--- config.mk ---
export PLATFORM = ihp-sg13g2
export DESIGN_NAME = mem_wb_stage_flat
export DESIGN_NICKNAME = d
export VERILOG_FILES = /design/src/rtl/mem_wb_stage_if.sv /design/src/rtl/mem_wb_stage.sv /design/src/flat_wrapper.sv
export SDC_FILE = /design/constraint.sdc
export NUM_CORES = 1
export LEC_CHECK = 0
export ABC_CLOCK_PERIOD_IN_PS = 2910
export BUFFER_PORTS_ARGS = -buffer_cell sg13g2_buf_4
export CAP_MARGIN = 5
export CORE_ASPECT_RATIO = 1.75
export CORE_MARGIN = 20
export CORE_UTILIZATION = 59
export DETAILED_ROUTE_END_ITERATION = 12
export HOLD_SLACK_MARGIN = 0.03
export PLACE_DENSITY = 0.9
export SLEW_MARGIN = 20
export SYNTH_ARGS = -nofsm -noshare
export SYNTH_HDL_FRONTEND = slang
export SYNTH_SLANG_ARGS = --single-unit
--- constraint.sdc ---
create_clock -name clk -period 2.91 [get_ports clk]
set_clock_uncertainty 0.1 [all_clocks]
set_input_delay 0.4365 -clock clk [delete_from_list [all_inputs] [get_ports clk]]
set_output_delay 0.4365 -clock clk [all_outputs]
set_load 0.02 [all_outputs]
--- src/rtl/mem_wb_stage_if.sv ---
// MEM-to-WB boundary bundle: pipeline controls and MEM results in, register-file write port and status out.
// The master side is the pipeline driving MEM results; the slave side is the WB stage.
interface mem_wb_stage_if #(
  parameter int CNT_W = 32
);
  logic             STALL;
  logic             FLUSH;
  logic             VALID_MEM;
  logic             RegWrite_WB;
  logic             MemtoReg_WB;
  logic             MemRead_WB;
  logic [2:0]       FUNCT3_WB;
  logic [31:0]      DATA_MEMORY_WB;
  logic [31:0]      ALU_OUT_WB;
  logic [4:0]       RD_WB;

  logic             REG_WRITE_EN;
  logic [4:0]       RD_REG;
  logic [31:0]      WRITE_DATA_REG;
  logic             LOAD_MISALIGNED;
  logic             VALID_WB;
  logic [CNT_W-1:0] RETIRED_CNT;

  modport master (
    output STALL, FLUSH, VALID_MEM, RegWrite_WB, MemtoReg_WB, MemRead_WB,
           FUNCT3_WB, DATA_MEMORY_WB, ALU_OUT_WB, RD_WB,
    input  REG_WRITE_EN, RD_REG, WRITE_DATA_REG, LOAD_MISALIGNED, VALID_WB, RETIRED_CNT
  );

  modport slave (
    input  STALL, FLUSH, VALID_MEM, RegWrite_WB, MemtoReg_WB, MemRead_WB,
           FUNCT3_WB, DATA_MEMORY_WB, ALU_OUT_WB, RD_WB,
    output REG_WRITE_EN, RD_REG, WRITE_DATA_REG, LOAD_MISALIGNED, VALID_WB, RETIRED_CNT
  );
endinterface

--- src/rtl/mem_wb_stage.sv ---
// MEM/WB pipeline register and write-back logic of the RV32I core: load alignment and extension,
// result select, register-file write port, misaligned-load flag and retired-instruction counter.
module mem_wb_stage #(
  parameter int CNT_W          = 32,
  parameter bit ZERO_REG_GUARD = 1'b1
) (
  input logic           clk,
  input logic           reset,
  mem_wb_stage_if.slave bus
);

  localparam logic [2:0] F3_LB  = 3'b000;
  localparam logic [2:0] F3_LH  = 3'b001;
  localparam logic [2:0] F3_LW  = 3'b010;
  localparam logic [2:0] F3_LBU = 3'b100;
  localparam logic [2:0] F3_LHU = 3'b101;

  typedef struct packed {
    logic        valid;
    logic        reg_write;
    logic        mem_to_reg;
    logic        mem_read;
    logic [2:0]  funct3;
    logic [31:0] mem_word;
    logic [31:0] alu_out;
    logic [4:0]  rd;
  } wb_reg_t;

  wb_reg_t          wb_q;
  logic [CNT_W-1:0] retired_q;

  // NOTE: state registers use non-blocking assignments so every flop samples pre-edge values.
  always_ff @(posedge clk) begin
    if (reset) begin
      wb_q      <= '0;
      retired_q <= '0;
    end else if (bus.FLUSH) begin
      wb_q      <= '0;
    end else if (!bus.STALL) begin
      wb_q.valid      <= bus.VALID_MEM;
      wb_q.reg_write  <= bus.RegWrite_WB;
      wb_q.mem_to_reg <= bus.MemtoReg_WB;
      wb_q.mem_read   <= bus.MemRead_WB;
      wb_q.funct3     <= bus.FUNCT3_WB;
      wb_q.mem_word   <= bus.DATA_MEMORY_WB;
      wb_q.alu_out    <= bus.ALU_OUT_WB;
      wb_q.rd         <= bus.RD_WB;
      retired_q       <= retired_q + CNT_W'(bus.VALID_MEM);
    end
  end

  logic [1:0]  off;
  logic [7:0]  lane_byte;
  logic [15:0] lane_half;
  logic [31:0] load_data;
  logic        misaligned;

  assign off       = wb_q.alu_out[1:0];
  assign lane_byte = wb_q.mem_word[{off, 3'b000} +: 8];
  assign lane_half = off[1] ? wb_q.mem_word[31:16] : wb_q.mem_word[15:0];

  // NOTE: the default assignment ahead of the case keeps this block purely combinational.
  always_comb begin
    load_data = wb_q.mem_word;
    unique case (wb_q.funct3)
      F3_LB:   load_data = {{24{lane_byte[7]}}, lane_byte};
      F3_LBU:  load_data = {24'h0, lane_byte};
      F3_LH:   load_data = {{16{lane_half[15]}}, lane_half};
      F3_LHU:  load_data = {16'h0, lane_half};
      default: load_data = wb_q.mem_word;
    endcase
  end

  // Only half-word and word loads can violate alignment; other funct3 codes never flag.
  always_comb begin
    misaligned = 1'b0;
    if (wb_q.valid && wb_q.mem_read) begin
      if (wb_q.funct3 == F3_LH || wb_q.funct3 == F3_LHU) misaligned = off[0];
      else if (wb_q.funct3 == F3_LW)                     misaligned = (off != 2'b00);
    end
  end

  assign bus.LOAD_MISALIGNED = misaligned;
  assign bus.WRITE_DATA_REG  = wb_q.mem_to_reg ? load_data : wb_q.alu_out;
  assign bus.REG_WRITE_EN    = wb_q.valid && wb_q.reg_write && !misaligned &&
                               !(ZERO_REG_GUARD && (wb_q.rd == 5'd0));
  assign bus.RD_REG          = wb_q.rd;
  assign bus.VALID_WB        = wb_q.valid;
  assign bus.RETIRED_CNT     = retired_q;

endmodule

--- src/flat_wrapper.sv ---
// flat-port wrapper written by rule: the top's interface ports become plain ports
module mem_wb_stage_flat 
#(
  parameter int CNT_W          = 32,
  parameter bit ZERO_REG_GUARD = 1'b1
)
  (clk, reset, bus_STALL, bus_FLUSH, bus_VALID_MEM, bus_RegWrite_WB, bus_MemtoReg_WB, bus_MemRead_WB, bus_FUNCT3_WB, bus_DATA_MEMORY_WB, bus_ALU_OUT_WB, bus_RD_WB, bus_REG_WRITE_EN, bus_RD_REG, bus_WRITE_DATA_REG, bus_LOAD_MISALIGNED, bus_VALID_WB, bus_RETIRED_CNT);
  mem_wb_stage_if #(.CNT_W(CNT_W)) bus_i ();
  input logic clk;
  input logic reset;
  input wire logic [$bits(bus_i.STALL)-1:0] bus_STALL;
  input wire logic [$bits(bus_i.FLUSH)-1:0] bus_FLUSH;
  input wire logic [$bits(bus_i.VALID_MEM)-1:0] bus_VALID_MEM;
  input wire logic [$bits(bus_i.RegWrite_WB)-1:0] bus_RegWrite_WB;
  input wire logic [$bits(bus_i.MemtoReg_WB)-1:0] bus_MemtoReg_WB;
  input wire logic [$bits(bus_i.MemRead_WB)-1:0] bus_MemRead_WB;
  input wire logic [$bits(bus_i.FUNCT3_WB)-1:0] bus_FUNCT3_WB;
  input wire logic [$bits(bus_i.DATA_MEMORY_WB)-1:0] bus_DATA_MEMORY_WB;
  input wire logic [$bits(bus_i.ALU_OUT_WB)-1:0] bus_ALU_OUT_WB;
  input wire logic [$bits(bus_i.RD_WB)-1:0] bus_RD_WB;
  output wire logic [$bits(bus_i.REG_WRITE_EN)-1:0] bus_REG_WRITE_EN;
  output wire logic [$bits(bus_i.RD_REG)-1:0] bus_RD_REG;
  output wire logic [$bits(bus_i.WRITE_DATA_REG)-1:0] bus_WRITE_DATA_REG;
  output wire logic [$bits(bus_i.LOAD_MISALIGNED)-1:0] bus_LOAD_MISALIGNED;
  output wire logic [$bits(bus_i.VALID_WB)-1:0] bus_VALID_WB;
  output wire logic [$bits(bus_i.RETIRED_CNT)-1:0] bus_RETIRED_CNT;
  assign bus_i.STALL = bus_STALL;
  assign bus_i.FLUSH = bus_FLUSH;
  assign bus_i.VALID_MEM = bus_VALID_MEM;
  assign bus_i.RegWrite_WB = bus_RegWrite_WB;
  assign bus_i.MemtoReg_WB = bus_MemtoReg_WB;
  assign bus_i.MemRead_WB = bus_MemRead_WB;
  assign bus_i.FUNCT3_WB = bus_FUNCT3_WB;
  assign bus_i.DATA_MEMORY_WB = bus_DATA_MEMORY_WB;
  assign bus_i.ALU_OUT_WB = bus_ALU_OUT_WB;
  assign bus_i.RD_WB = bus_RD_WB;
  assign bus_REG_WRITE_EN = bus_i.REG_WRITE_EN;
  assign bus_RD_REG = bus_i.RD_REG;
  assign bus_WRITE_DATA_REG = bus_i.WRITE_DATA_REG;
  assign bus_LOAD_MISALIGNED = bus_i.LOAD_MISALIGNED;
  assign bus_VALID_WB = bus_i.VALID_WB;
  assign bus_RETIRED_CNT = bus_i.RETIRED_CNT;
  mem_wb_stage #(.CNT_W(CNT_W), .ZERO_REG_GUARD(ZERO_REG_GUARD)) u_core (.clk(clk), .reset(reset), .bus(bus_i));
endmodule
==> impl_metrics.csv, run 1 <==
group,metric,value,unit
floorplanning,core.rowCount,45,
layout,drive_above_1_share,18.0,%
layout,fin_nets,1036,
yosys,yosysTopAreaCell,"dfrbpq_1",
place,dp_hpwl,21500,µm
cts,htreeDepth,4,
cts,clk_latency,0.29,ns
yosys,synth_top_flop_cell,"dfrbpq_1",
timing,setup_tns,0,ns
place,placed_cells,937,
global_route,grt_util_all_layers,11.7,%
status,status,"finished, violations left",
timing,fin_crit,2.32,ns
critical_path,critPathLaunchType,"flop",
power,ir_drop,3310,µV
layout,syn2layout_area_growth,35.6,%
layout,multiInputGateArea,4530,µm²
layout,fin_cells,958,
yosys,yosysWarnings,1,
timing,setup_viol,0,
detailed_routing,drc,0,
power,p_sw_share,15.8,%
timing,finalCritPeriodShare,79.9,%
floorplanning,tap_cells,0,
cts,clock-sinks,108,
place,portBuffers,151,
global_route,grt_max_degree,17,
critical_path,end_kind,"primary output",
detailed_routing,vias,5719,
critical_path,slowest_delay,0.27,ns
floorplanning,die_h,216,µm
yosys,synthCells,678,
floorplanning,ios,152,
power,leakage,0.297,µW
yosys,synth-seq-cells,108,
status,failed_checks,"max-fanout violations",
cts,cts-root-buf,"buf_8",
power,power,3570,µW
timing,hold_violations,0,
yosys,seq_area_frac_synth,50.7,%
floorplanning,die-area,30400,µm²
critical_path,worstPathRequired,2.37,ns
power,netSwitchingPower,563,µW
timing,fmax,430,MHz
timing,worstMarginPinSlew,0.500,ns
yosys,synthesis.area,10400,µm²
critical_path,crit_chain,"buf_1 -> nor2b_1 -> buf_1 -> nor2b_1 -> a22oi_1 -> o21ai_1 -> buf_4",
floorplanning,initial_core_util,61.2,%
cts,ctsLongestPathBuffers,2,
detailed_routing,routedWlPerCell,27.1,µm
global_route,grt_pass1_wl,39500,µm
floorplanning,core,17100,µm²
timing,grt_setup_unrepaired,"false",
layout,post-route-util,83.0,%
global_route,grt_pass1_vias,5499,
detailed_routing,wirelength,25900,µm
detailed_routing,via_per_inst,5.97,
cts,cts.clk_slew.worst_paths,0.03,ns
worst_hold_path,hold_path.class,"reg -> reg",
cts,ctsResizeCount,0,
layout,antenna_cells,0,
floorplanning,die_w,141,µm
yosys,synth_commonest_cells,"108 x dfrbpq_1, 103 x nand2_1, 97 x a21oi_1",
timing,drv_slew,0,
run,cap_violations,0,
timing,slew_headroom,80.1,%
yosys,synthTopCellsByArea,"dfrbpq_1 51%, a21oi_1 8.4%, nand2_1 7.2%, nand2b_1 6.7%, a22oi_1 3.7%",
cts,postCtsSetupBuffers,0,
cts,cts_buffers,17,
critical_path,worstPathMaxFanout,7,
layout,ff_latch_area,5290,µm²
cts,hold_buffers,0,
power,p_per_area,252,nW/µm²
power,internal-power,3000,µW
detailed_routing,drt_iter0_drc,381,
detailed_routing,final_antenna_net_count,0,
power,pwr-share-clk,34.7,%
timing,drv_fanout,1,
global_route,grt_antenna_before_repair,0,
critical_path,slowest_stage,"nor2b_1",
yosys,syn_area_per_cell,15.4,µm²
cts,cts_tree,"done",
yosys,ys_types,33,
critical_path,crit_type,"reg -> out",
yosys,synth_top_area_share,50.7,%
layout,fillCellCount,629,
power,power_frac_seq,58.0,%
power,pwr-share-comb,7.3,%
place,gp_congestion,0.596,
yosys,synth.most_common_cell,"dfrbpq_1",
detailed_routing,dr.pass1.iters,5,
critical_path,crit_arrival,1.79,ns
global_route,grt_overflow,0,
-- registers in the layout, summed over array words and instances (netlist names) --
name	flops
u_core.off	2
u_core.wb_q	68
u_core.bus.RD_REG	5
u_core.bus.RETIRED_CNT	32
u_core.bus.VALID_WB	1
-- final cells by class --
type	instances	share of cell area, %
multi-input combinational	479	32.0
clock buffer	17	5.29
tie	108	5.53
inverter	34	1.31
timing repair buffer	208	18.4
sequential	108	37.4
clock inverter	4	0.154
-- path summary, 6_finish.rpt --
check / startpoint / to / slack, ns / cells after the start
min: u_core.wb_q[72] / u_core.wb_q[72] / 0.20 / 2
max reg2reg: u_core.bus.RETIRED_CNT[4] / u_core.bus.RETIRED_CNT[27] / 0.86 / 7
max: u_core.off[1] / bus_WRITE_DATA_REG[0] / 0.59 / 7
min reg2reg: u_core.wb_q[72] / u_core.wb_q[72] / 0.20 / 2
-- critical path: cells and delay by family, from the launching register on --
| kind | cells | cell delay [ns] |
|---|---|---|
| AOI/OAI and AO/OA | 2 | 0.25 |
| buffers and inverters | 3 | 0.49 |
| DFF | 1 | 0.23 |
| and+or+nand+nor | 2 | 0.52 |
-- routing by layer --
metal / GRT usage, % / vias to the layer above / wire (µm)
Metal5: 0 / - / 0
Metal4: 1.10 / 0 / 1970
Metal3: 14.8 / 273 / 9750
Metal2: 33.2 / 2635 / 14200
Metal1: - / 2811 / -
-- power groups by stage --
stage	Sequential (µW)	Combinational [µW]	Clock [µW]
CTS	2070	254	1250
floorplan	2080	129	0
global placement	2080	246	0
global route	2070	281	1300
finish	2070	260	1240
detailed placement	2090	252	0
-- per-stage QoR --
step           area (µm²)  setup WS, ns  hold slack, ns
2_1_floorplan       11200          1.23           0.173
3_3_place_gp        13400         0.990           0.189
3_5_place_dp        13400         0.901           0.197
4_1_cts             14200         0.604           0.188
5_1_grt             14200         0.422           0.192
6_report            14200         0.585           0.204
-- cells by family after synthesis --
logic type | Yosys count | share of synthesized area (%)
xor+xnor | 22 | 3.06
mux | 7 | 1.60
buf+inv | 90 | 5.92
simple gates | 292 | 23.8
flops | 108 | 50.7
compound gates | 158 | 14.9
other cells | 1 | 0.0695
-- cell usage in the layout (no fill, tap or decap), types with 2 or more instances in the layout --
| cell | instances |
|---|---|
| a21o_1 | 6 |
| a21oi_1 | 97 |
| a221oi_1 | 6 |
| a22oi_1 | 36 |
| and2_1 | 2 |
| buf_1 | 57 |
| buf_16 | 16 |
| buf_4 | 151 |
| dfrbpq_1 | 108 |
| inv_1 | 38 |
| mux2_1 | 5 |
| mux4_1 | 2 |
| nand2_1 | 103 |
| nand2b_1 | 77 |
| nand3_1 | 12 |
| nand4_1 | 10 |
| nor2_1 | 46 |
| nor2b_1 | 12 |
| nor3_1 | 3 |
| nor3_2 | 2 |
| nor4_1 | 7 |
| o21ai_1 | 12 |
| or2_1 | 3 |
| or3_1 | 10 |
| tiehi | 108 |
| xnor2_1 | 14 |
| xor2_1 | 8 |
No activity file was read; power rests on OpenSTA's default activity.
==> run 2: changes to the inputs <==
--- a/config.mk
+++ b/config.mk
@@ -5,15 +5,15 @@
 export SDC_FILE = /design/constraint.sdc
 export NUM_CORES = 1
 export LEC_CHECK = 0
-export ABC_CLOCK_PERIOD_IN_PS = 2910
+export ABC_CLOCK_PERIOD_IN_PS = 2200
 export BUFFER_PORTS_ARGS = -buffer_cell sg13g2_buf_4
 export CAP_MARGIN = 5
 export CORE_ASPECT_RATIO = 1.75
 export CORE_MARGIN = 20
-export CORE_UTILIZATION = 59
+export CORE_UTILIZATION = 55
 export DETAILED_ROUTE_END_ITERATION = 12
 export HOLD_SLACK_MARGIN = 0.03
-export PLACE_DENSITY = 0.9
+export PLACE_DENSITY = 0.85
 export SLEW_MARGIN = 20
 export SYNTH_ARGS = -nofsm -noshare
 export SYNTH_HDL_FRONTEND = slang
==> constraint.sdc (replaced) <==
create_clock -name clk -period 2.2 [get_ports clk]
set_clock_uncertainty 0.1 [all_clocks]
set_input_delay 0.33 -clock clk [delete_from_list [all_inputs] [get_ports clk]]
set_output_delay 0.33 -clock clk [all_outputs]
set_load 0.02 [all_outputs]
==> impl_metrics.csv, run 2 (same netlist as run 1, synthesis figures left out) <==
group,metric,value,unit
cts,ctsLongestPathBuffers,2,
timing,fmax,492,MHz
timing,grt_setup_unrepaired,"false",
timing,drv_slew,0,
place,portBuffers,151,
critical_path,crit_arrival,1.60,ns
floorplanning,ios,152,
timing,finalCritPeriodShare,92.3,%
worst_hold_path,hold_path.class,"in -> reg",
floorplanning,die_h,222,µm
layout,largest_reg_flops,68,
detailed_routing,wirelength,25300,µm
place,dp_hpwl,21100,µm
cts,htreeDepth,4,
critical_path,end_kind,"primary output",
floorplanning,tap_cells,0,
global_route,grt_max_degree,17,
layout,antenna_cells,0,
critical_path,regToRegSetupSlack,0.43,ns
detailed_routing,routedWlPerCell,26.4,µm
critical_path,worstPathRequired,1.77,ns
power,p_per_area,333,nW/µm²
detailed_routing,via_per_inst,5.93,
detailed_routing,final_antenna_net_count,0,
cts,hold_buffers,0,
layout,fillCellCount,784,
layout,drive_above_1_share,18.4,%
global_route,grt_overflow,0,
cts,cts.clk_slew.worst_paths,0.03,ns
critical_path,r2r_start,"u_core.bus.RETIRED_CNT[5]",
power,leakage,0.369,µW
detailed_routing,drt_iter0_drc,473,
layout,final_common_cell,"buf_4",
timing,drv_fanout,1,
timing,fin_crit,2.03,ns
cts,cts_buffers,17,
place,gp_congestion,0.598,
layout,top_register,"u_core.wb_q",
timing,slew_headroom,82.2,%
critical_path,crit_type,"reg -> out",
cts,cts-root-buf,"buf_8",
global_route,grt_pass1_vias,5405,
timing,hold_violations,0,
cts,postCtsSetupBuffers,0,
global_route,grt_antenna_before_repair,0,
cts,clk_latency,0.29,ns
cts,clock-sinks,108,
timing,setup_tns,0,ns
power,ir_drop,7320,µV
floorplanning,core,18400,µm²
detailed_routing,dr.pass1.iters,5,
detailed_routing,vias,5683,
status,status,"finished, violations left",
layout,post-route-util,77.0,%
detailed_routing,drc,0,
global_route,grt_pass1_wl,38300,µm
cts,cts_tree,"done",
layout,syn2layout_area_growth,35.7,%
critical_path,cp-startpoint,"u_core.off[1]",
critical_path,r2r_cells,6,
floorplanning,die-area,32100,µm²
layout,final_cell_mix,"151 x buf_4, 108 x dfrbpq_1, 108 x tiehi",
status,failed_checks,"max-fanout violations",
floorplanning,die_w,144,µm
layout,design_area,14200,µm²
critical_path,worstPathMaxFanout,8,
timing,setup_viol,0,
floorplanning,core.rowCount,47,
place,placed_area,13400,µm²
critical_path,endpoint,"bus_WRITE_DATA_REG[18]",
timing,worstMarginPinSlew,0.445,ns
layout,fin_nets,1036,
global_route,grt_util_all_layers,10.9,%
run,cap_violations,0,
critical_path,critPathLaunchType,"flop",
critical_path,r2r_end,"u_core.bus.RETIRED_CNT[26]",
floorplanning,initial_core_util,56.7,%
[run 2: changes by cell type in the layout (fill, tap and decap cells not counted)]
cell     change
nor2b_1      -1
buf_1        -3
nor2b_2      +1
buf_2        +3
[run 2: per-layer routing]
| metal | track usage (%) | routed length (µm) | up-vias |
|---|---|---|---|
| Metal2 | 30.3 | 13100 | 2545 |
| Metal4 | 1.45 | 2240 | 2 |
| Metal1 | - | - | 2814 |
| Metal5 | 0 | 2 | - |
| Metal3 | 14.4 | 9940 | 322 |
[run 2: worst min path at each step]
stage                                       to  depth (start not counted)            start  slack, ns
floorplan                      u_core.wb_q[16]                          2  u_core.wb_q[16]       0.17
global placement               u_core.wb_q[16]                          2  u_core.wb_q[16]       0.19
detailed placement             u_core.wb_q[38]                          2  u_core.wb_q[38]       0.19
CTS                 u_core.bus.RETIRED_CNT[24]                          2            reset       0.06
global route        u_core.bus.RETIRED_CNT[24]                          2            reset       0.06
finish              u_core.bus.RETIRED_CNT[24]                          2            reset       0.09
[run 2: worst max-delay path, stage by stage (launching register included)]
cell and delay (ns):
dfrbpq_1 0.24, inv_1 0.16, mux4_1 0.28, a21oi_2 0.14, buf_1 0.22, a22oi_1 0.14
buf_4 0.12
[run 2: cell type report]
cell class	count	area, µm²	area share, %
clock buffer	17	749	5.29
clock inverter	4	21.8	0.154
inverter	34	185	1.31
multi-input combinational	479	4530	32.0
sequential	108	5290	37.3
tie	108	784	5.53
timing repair buffer	208	2610	18.4
[run 2: repair_timing]
item,CTS,global route
endpoints found under the hold margin,0,0
setup endpoints to repair,0,1
gates resized for setup,0,1
[run 2: where the power goes]
part / total (µW) / internal (µW) / switching, µW
Sequential: 2740 / 2710 / 25.8
Combinational: 341 / 169 / 171
Clock: 1650 / 1090 / 555
[run 2: stage by stage]
step | total power, µW | cells | hold WS, ns | setup WS [ns]
after CTS | 4740 | 958 | 0.0629 | 0.120
after floorplan | 2920 | 785 | 0.173 | 0.629
after global routing | 4850 | 958 | 0.0597 | 0.0468
after detailed placement | 3090 | 937 | 0.190 | 0.436
final | 4720 | 958 | 0.0869 | 0.169
after global placement | 3080 | 937 | 0.187 | 0.506
==> run 3: changes to the inputs <==
--- a/config.mk
+++ b/config.mk
@@ -13,7 +13,7 @@
 export CORE_UTILIZATION = 55
 export DETAILED_ROUTE_END_ITERATION = 12
 export HOLD_SLACK_MARGIN = 0.03
-export PLACE_DENSITY = 0.85
+export PLACE_DENSITY = 0.87
 export SLEW_MARGIN = 20
 export SYNTH_ARGS = -nofsm -noshare
 export SYNTH_HDL_FRONTEND = slang
==> impl_metrics.csv, run 3 (same netlist as run 1, synthesis figures left out) <==
group,metric,value,unit
worst_hold_path,hold_depth,2,
detailed_routing,dr.pass1.iters,6,
critical_path,r2r_cells,7,
critical_path,worstPathMaxFanout,6,
global_route,grt_antenna_before_repair,0,
timing,worstMarginPinSlew,0.477,ns
layout,fin_nets,1037,
critical_path,r2r_end,"u_core.bus.RETIRED_CNT[28]",
layout,final_cell_mix,"151 x buf_4, 108 x dfrbpq_1, 108 x tiehi",
global_route,grt_overflow,0,
layout,post-route-util,76.9,%
timing,drv_slew,0,
cts,clk_latency,0.30,ns
power,pwr-share-clk,34.8,%
critical_path,crit_arrival,1.63,ns
timing,grt_setup_unrepaired,"false",
detailed_routing,drc,0,
floorplanning,die-area,32100,µm²
critical_path,crit_type,"reg -> out",
place,gp_congestion,0.609,
global_route,gr-usage-metal4,1.31,%
status,failed_checks,"max-fanout violations",
cts,hold_buffers,0,
global_route,grtUsagemetal2,31.8,%
detailed_routing,drt_iter0_drc,509,
critical_path,worstPathRequired,1.77,ns
cts,htreeDepth,4,
detailed_routing,vias,5761,
cts,clock-sinks,108,
floorplanning,initial_core_util,56.7,%
critical_path,r2r_start,"u_core.bus.RETIRED_CNT[4]",
floorplanning,die_h,222,µm
worst_hold_path,min_to,"u_core.bus.RETIRED_CNT[24]",
layout,top_register,"u_core.wb_q",
global_route,top_usage_layer,"Metal2",
cts,ctsLongestPathBuffers,2,
power,leakage,0.366,µW
timing,fin_crit,2.06,ns
critical_path,regToRegSetupSlack,0.56,ns
timing,fmax,485,MHz
layout,largest_reg_flops,68,
run,cap_violations,0,
detailed_routing,final_antenna_net_count,0,
cts,cts-root-buf,"buf_8",
layout,syn2layout_area_growth,35.7,%
place,dp_hpwl,21200,µm
global_route,grt_pass1_vias,5466,
cts,cts_tree,"done",
critical_path,critPathLaunchType,"flop",
power,ir_drop,6430,µV
power,power_frac_seq,58.0,%
detailed_routing,wirelength,25900,µm
power,p_per_area,333,nW/µm²
timing,slew_headroom,81.0,%
timing,setup_tns,0,ns
cts,postCtsSetupBuffers,0,
floorplanning,ios,152,
layout,drive_above_1_share,17.9,%
global_route,grt_pass1_wl,39500,µm
timing,hold_violations,0,
cts,cts_buffers,17,
global_route,metal3_usage,14.6,%
power,p_sw_share,15.8,%
status,status,"finished, violations left",
floorplanning,die_w,144,µm
floorplanning,core,18400,µm²
floorplanning,tap_cells,0,
power,pwr-share-comb,7.3,%
cts,cts.clk_slew.worst_paths,0.03,ns
detailed_routing,via_per_inst,6.01,
place,portBuffers,151,
critical_path,end_kind,"primary output",
layout,final_common_cell,"buf_4",
timing,drv_fanout,1,
worst_hold_path,min-delay-start,"reset",
global_route,grt_util_all_layers,11.3,%
power,netSwitchingPower,746,µW
worst_hold_path,hold_path.class,"in -> reg",
cts,ctsResizeCount,0,
layout,antenna_cells,0,
detailed_routing,routedWlPerCell,27.0,µm
global_route,grt_max_degree,17,
timing,finalCritPeriodShare,93.8,%
floorplanning,core.rowCount,47,
timing,setup_viol,0,
power,internal-power,3970,µW
run 3: cell types whose count changed in the layout (fill, tap and decap cells not counted):
cell     change
nor2b_2      -1
nor2b_1      +1
buf_2        -3
buf_1        +4
run 3: worst max path at each step:
stage,depth (start not counted),to,start,slack [ns]
after global placement,7,u_core.bus.RETIRED_CNT[29],bus_STALL,0.51
final,7,bus_WRITE_DATA_REG[17],u_core.off[1],0.14
after CTS,7,bus_WRITE_DATA_REG[17],u_core.off[1],0.16
after floorplan,8,u_core.bus.RETIRED_CNT[31],bus_STALL,0.63
after detailed placement,7,u_core.bus.RETIRED_CNT[23],bus_STALL,0.44
after global routing,7,bus_WRITE_DATA_REG[17],u_core.off[1],0.05
run 3: per-layer routing:
metal   part of all wire, %  routed length (µm)
Metal4                  9.1                2360
Metal3                   39               10100
Metal2                   52               13400
Metal5                    0                   0
run 3: layout make-up:
| type | count | area [µm²] |
|---|---|---|
| repair buffers | 209 | 2610 |
| flip-flops and latches | 108 | 5290 |
| inverters | 34 | 185 |
| clock inverters | 4 | 21.8 |
| multi-input cells | 479 | 4530 |
| fillers | 795 | 4250 |
| clock buffers | 17 | 749 |
| tie cells | 108 | 784 |
run 3: worst max-delay path: stages, from the launching register on:
cell	delay [ns]
dfrbpq_1	0.19
inv_1	0.14
mux4_1	0.28
a21oi_2	0.14
buf_1	0.18
buf_1	0.18
a22oi_1	0.11
buf_4	0.11
run 3: per-stage QoR:
stage	std cells	worst slack [ns]	total power [µW]	area, µm²	hold WS, ns
2_1_floorplan	785	0.629	2920	11200	0.173
3_3_place_gp	938	0.513	3080	13400	0.189
3_5_place_dp	938	0.435	3090	13400	0.193
4_1_cts	959	0.161	4740	14200	0.0622
5_1_grt	959	0.0470	4840	14200	0.0630
6_report	959	0.137	4720	14200	0.0841
run 3: power by group through the flow:
| stage | clock [µW] | combinational [µW] | sequential (µW) |
|---|---|---|---|
| final | 1640 | 343 | 2730 |
| after CTS | 1670 | 336 | 2730 |
| after global placement | 0 | 325 | 2760 |
| after detailed placement | 0 | 332 | 2760 |
| after floorplan | 0 | 171 | 2750 |
| after global routing | 1730 | 372 | 2740 |
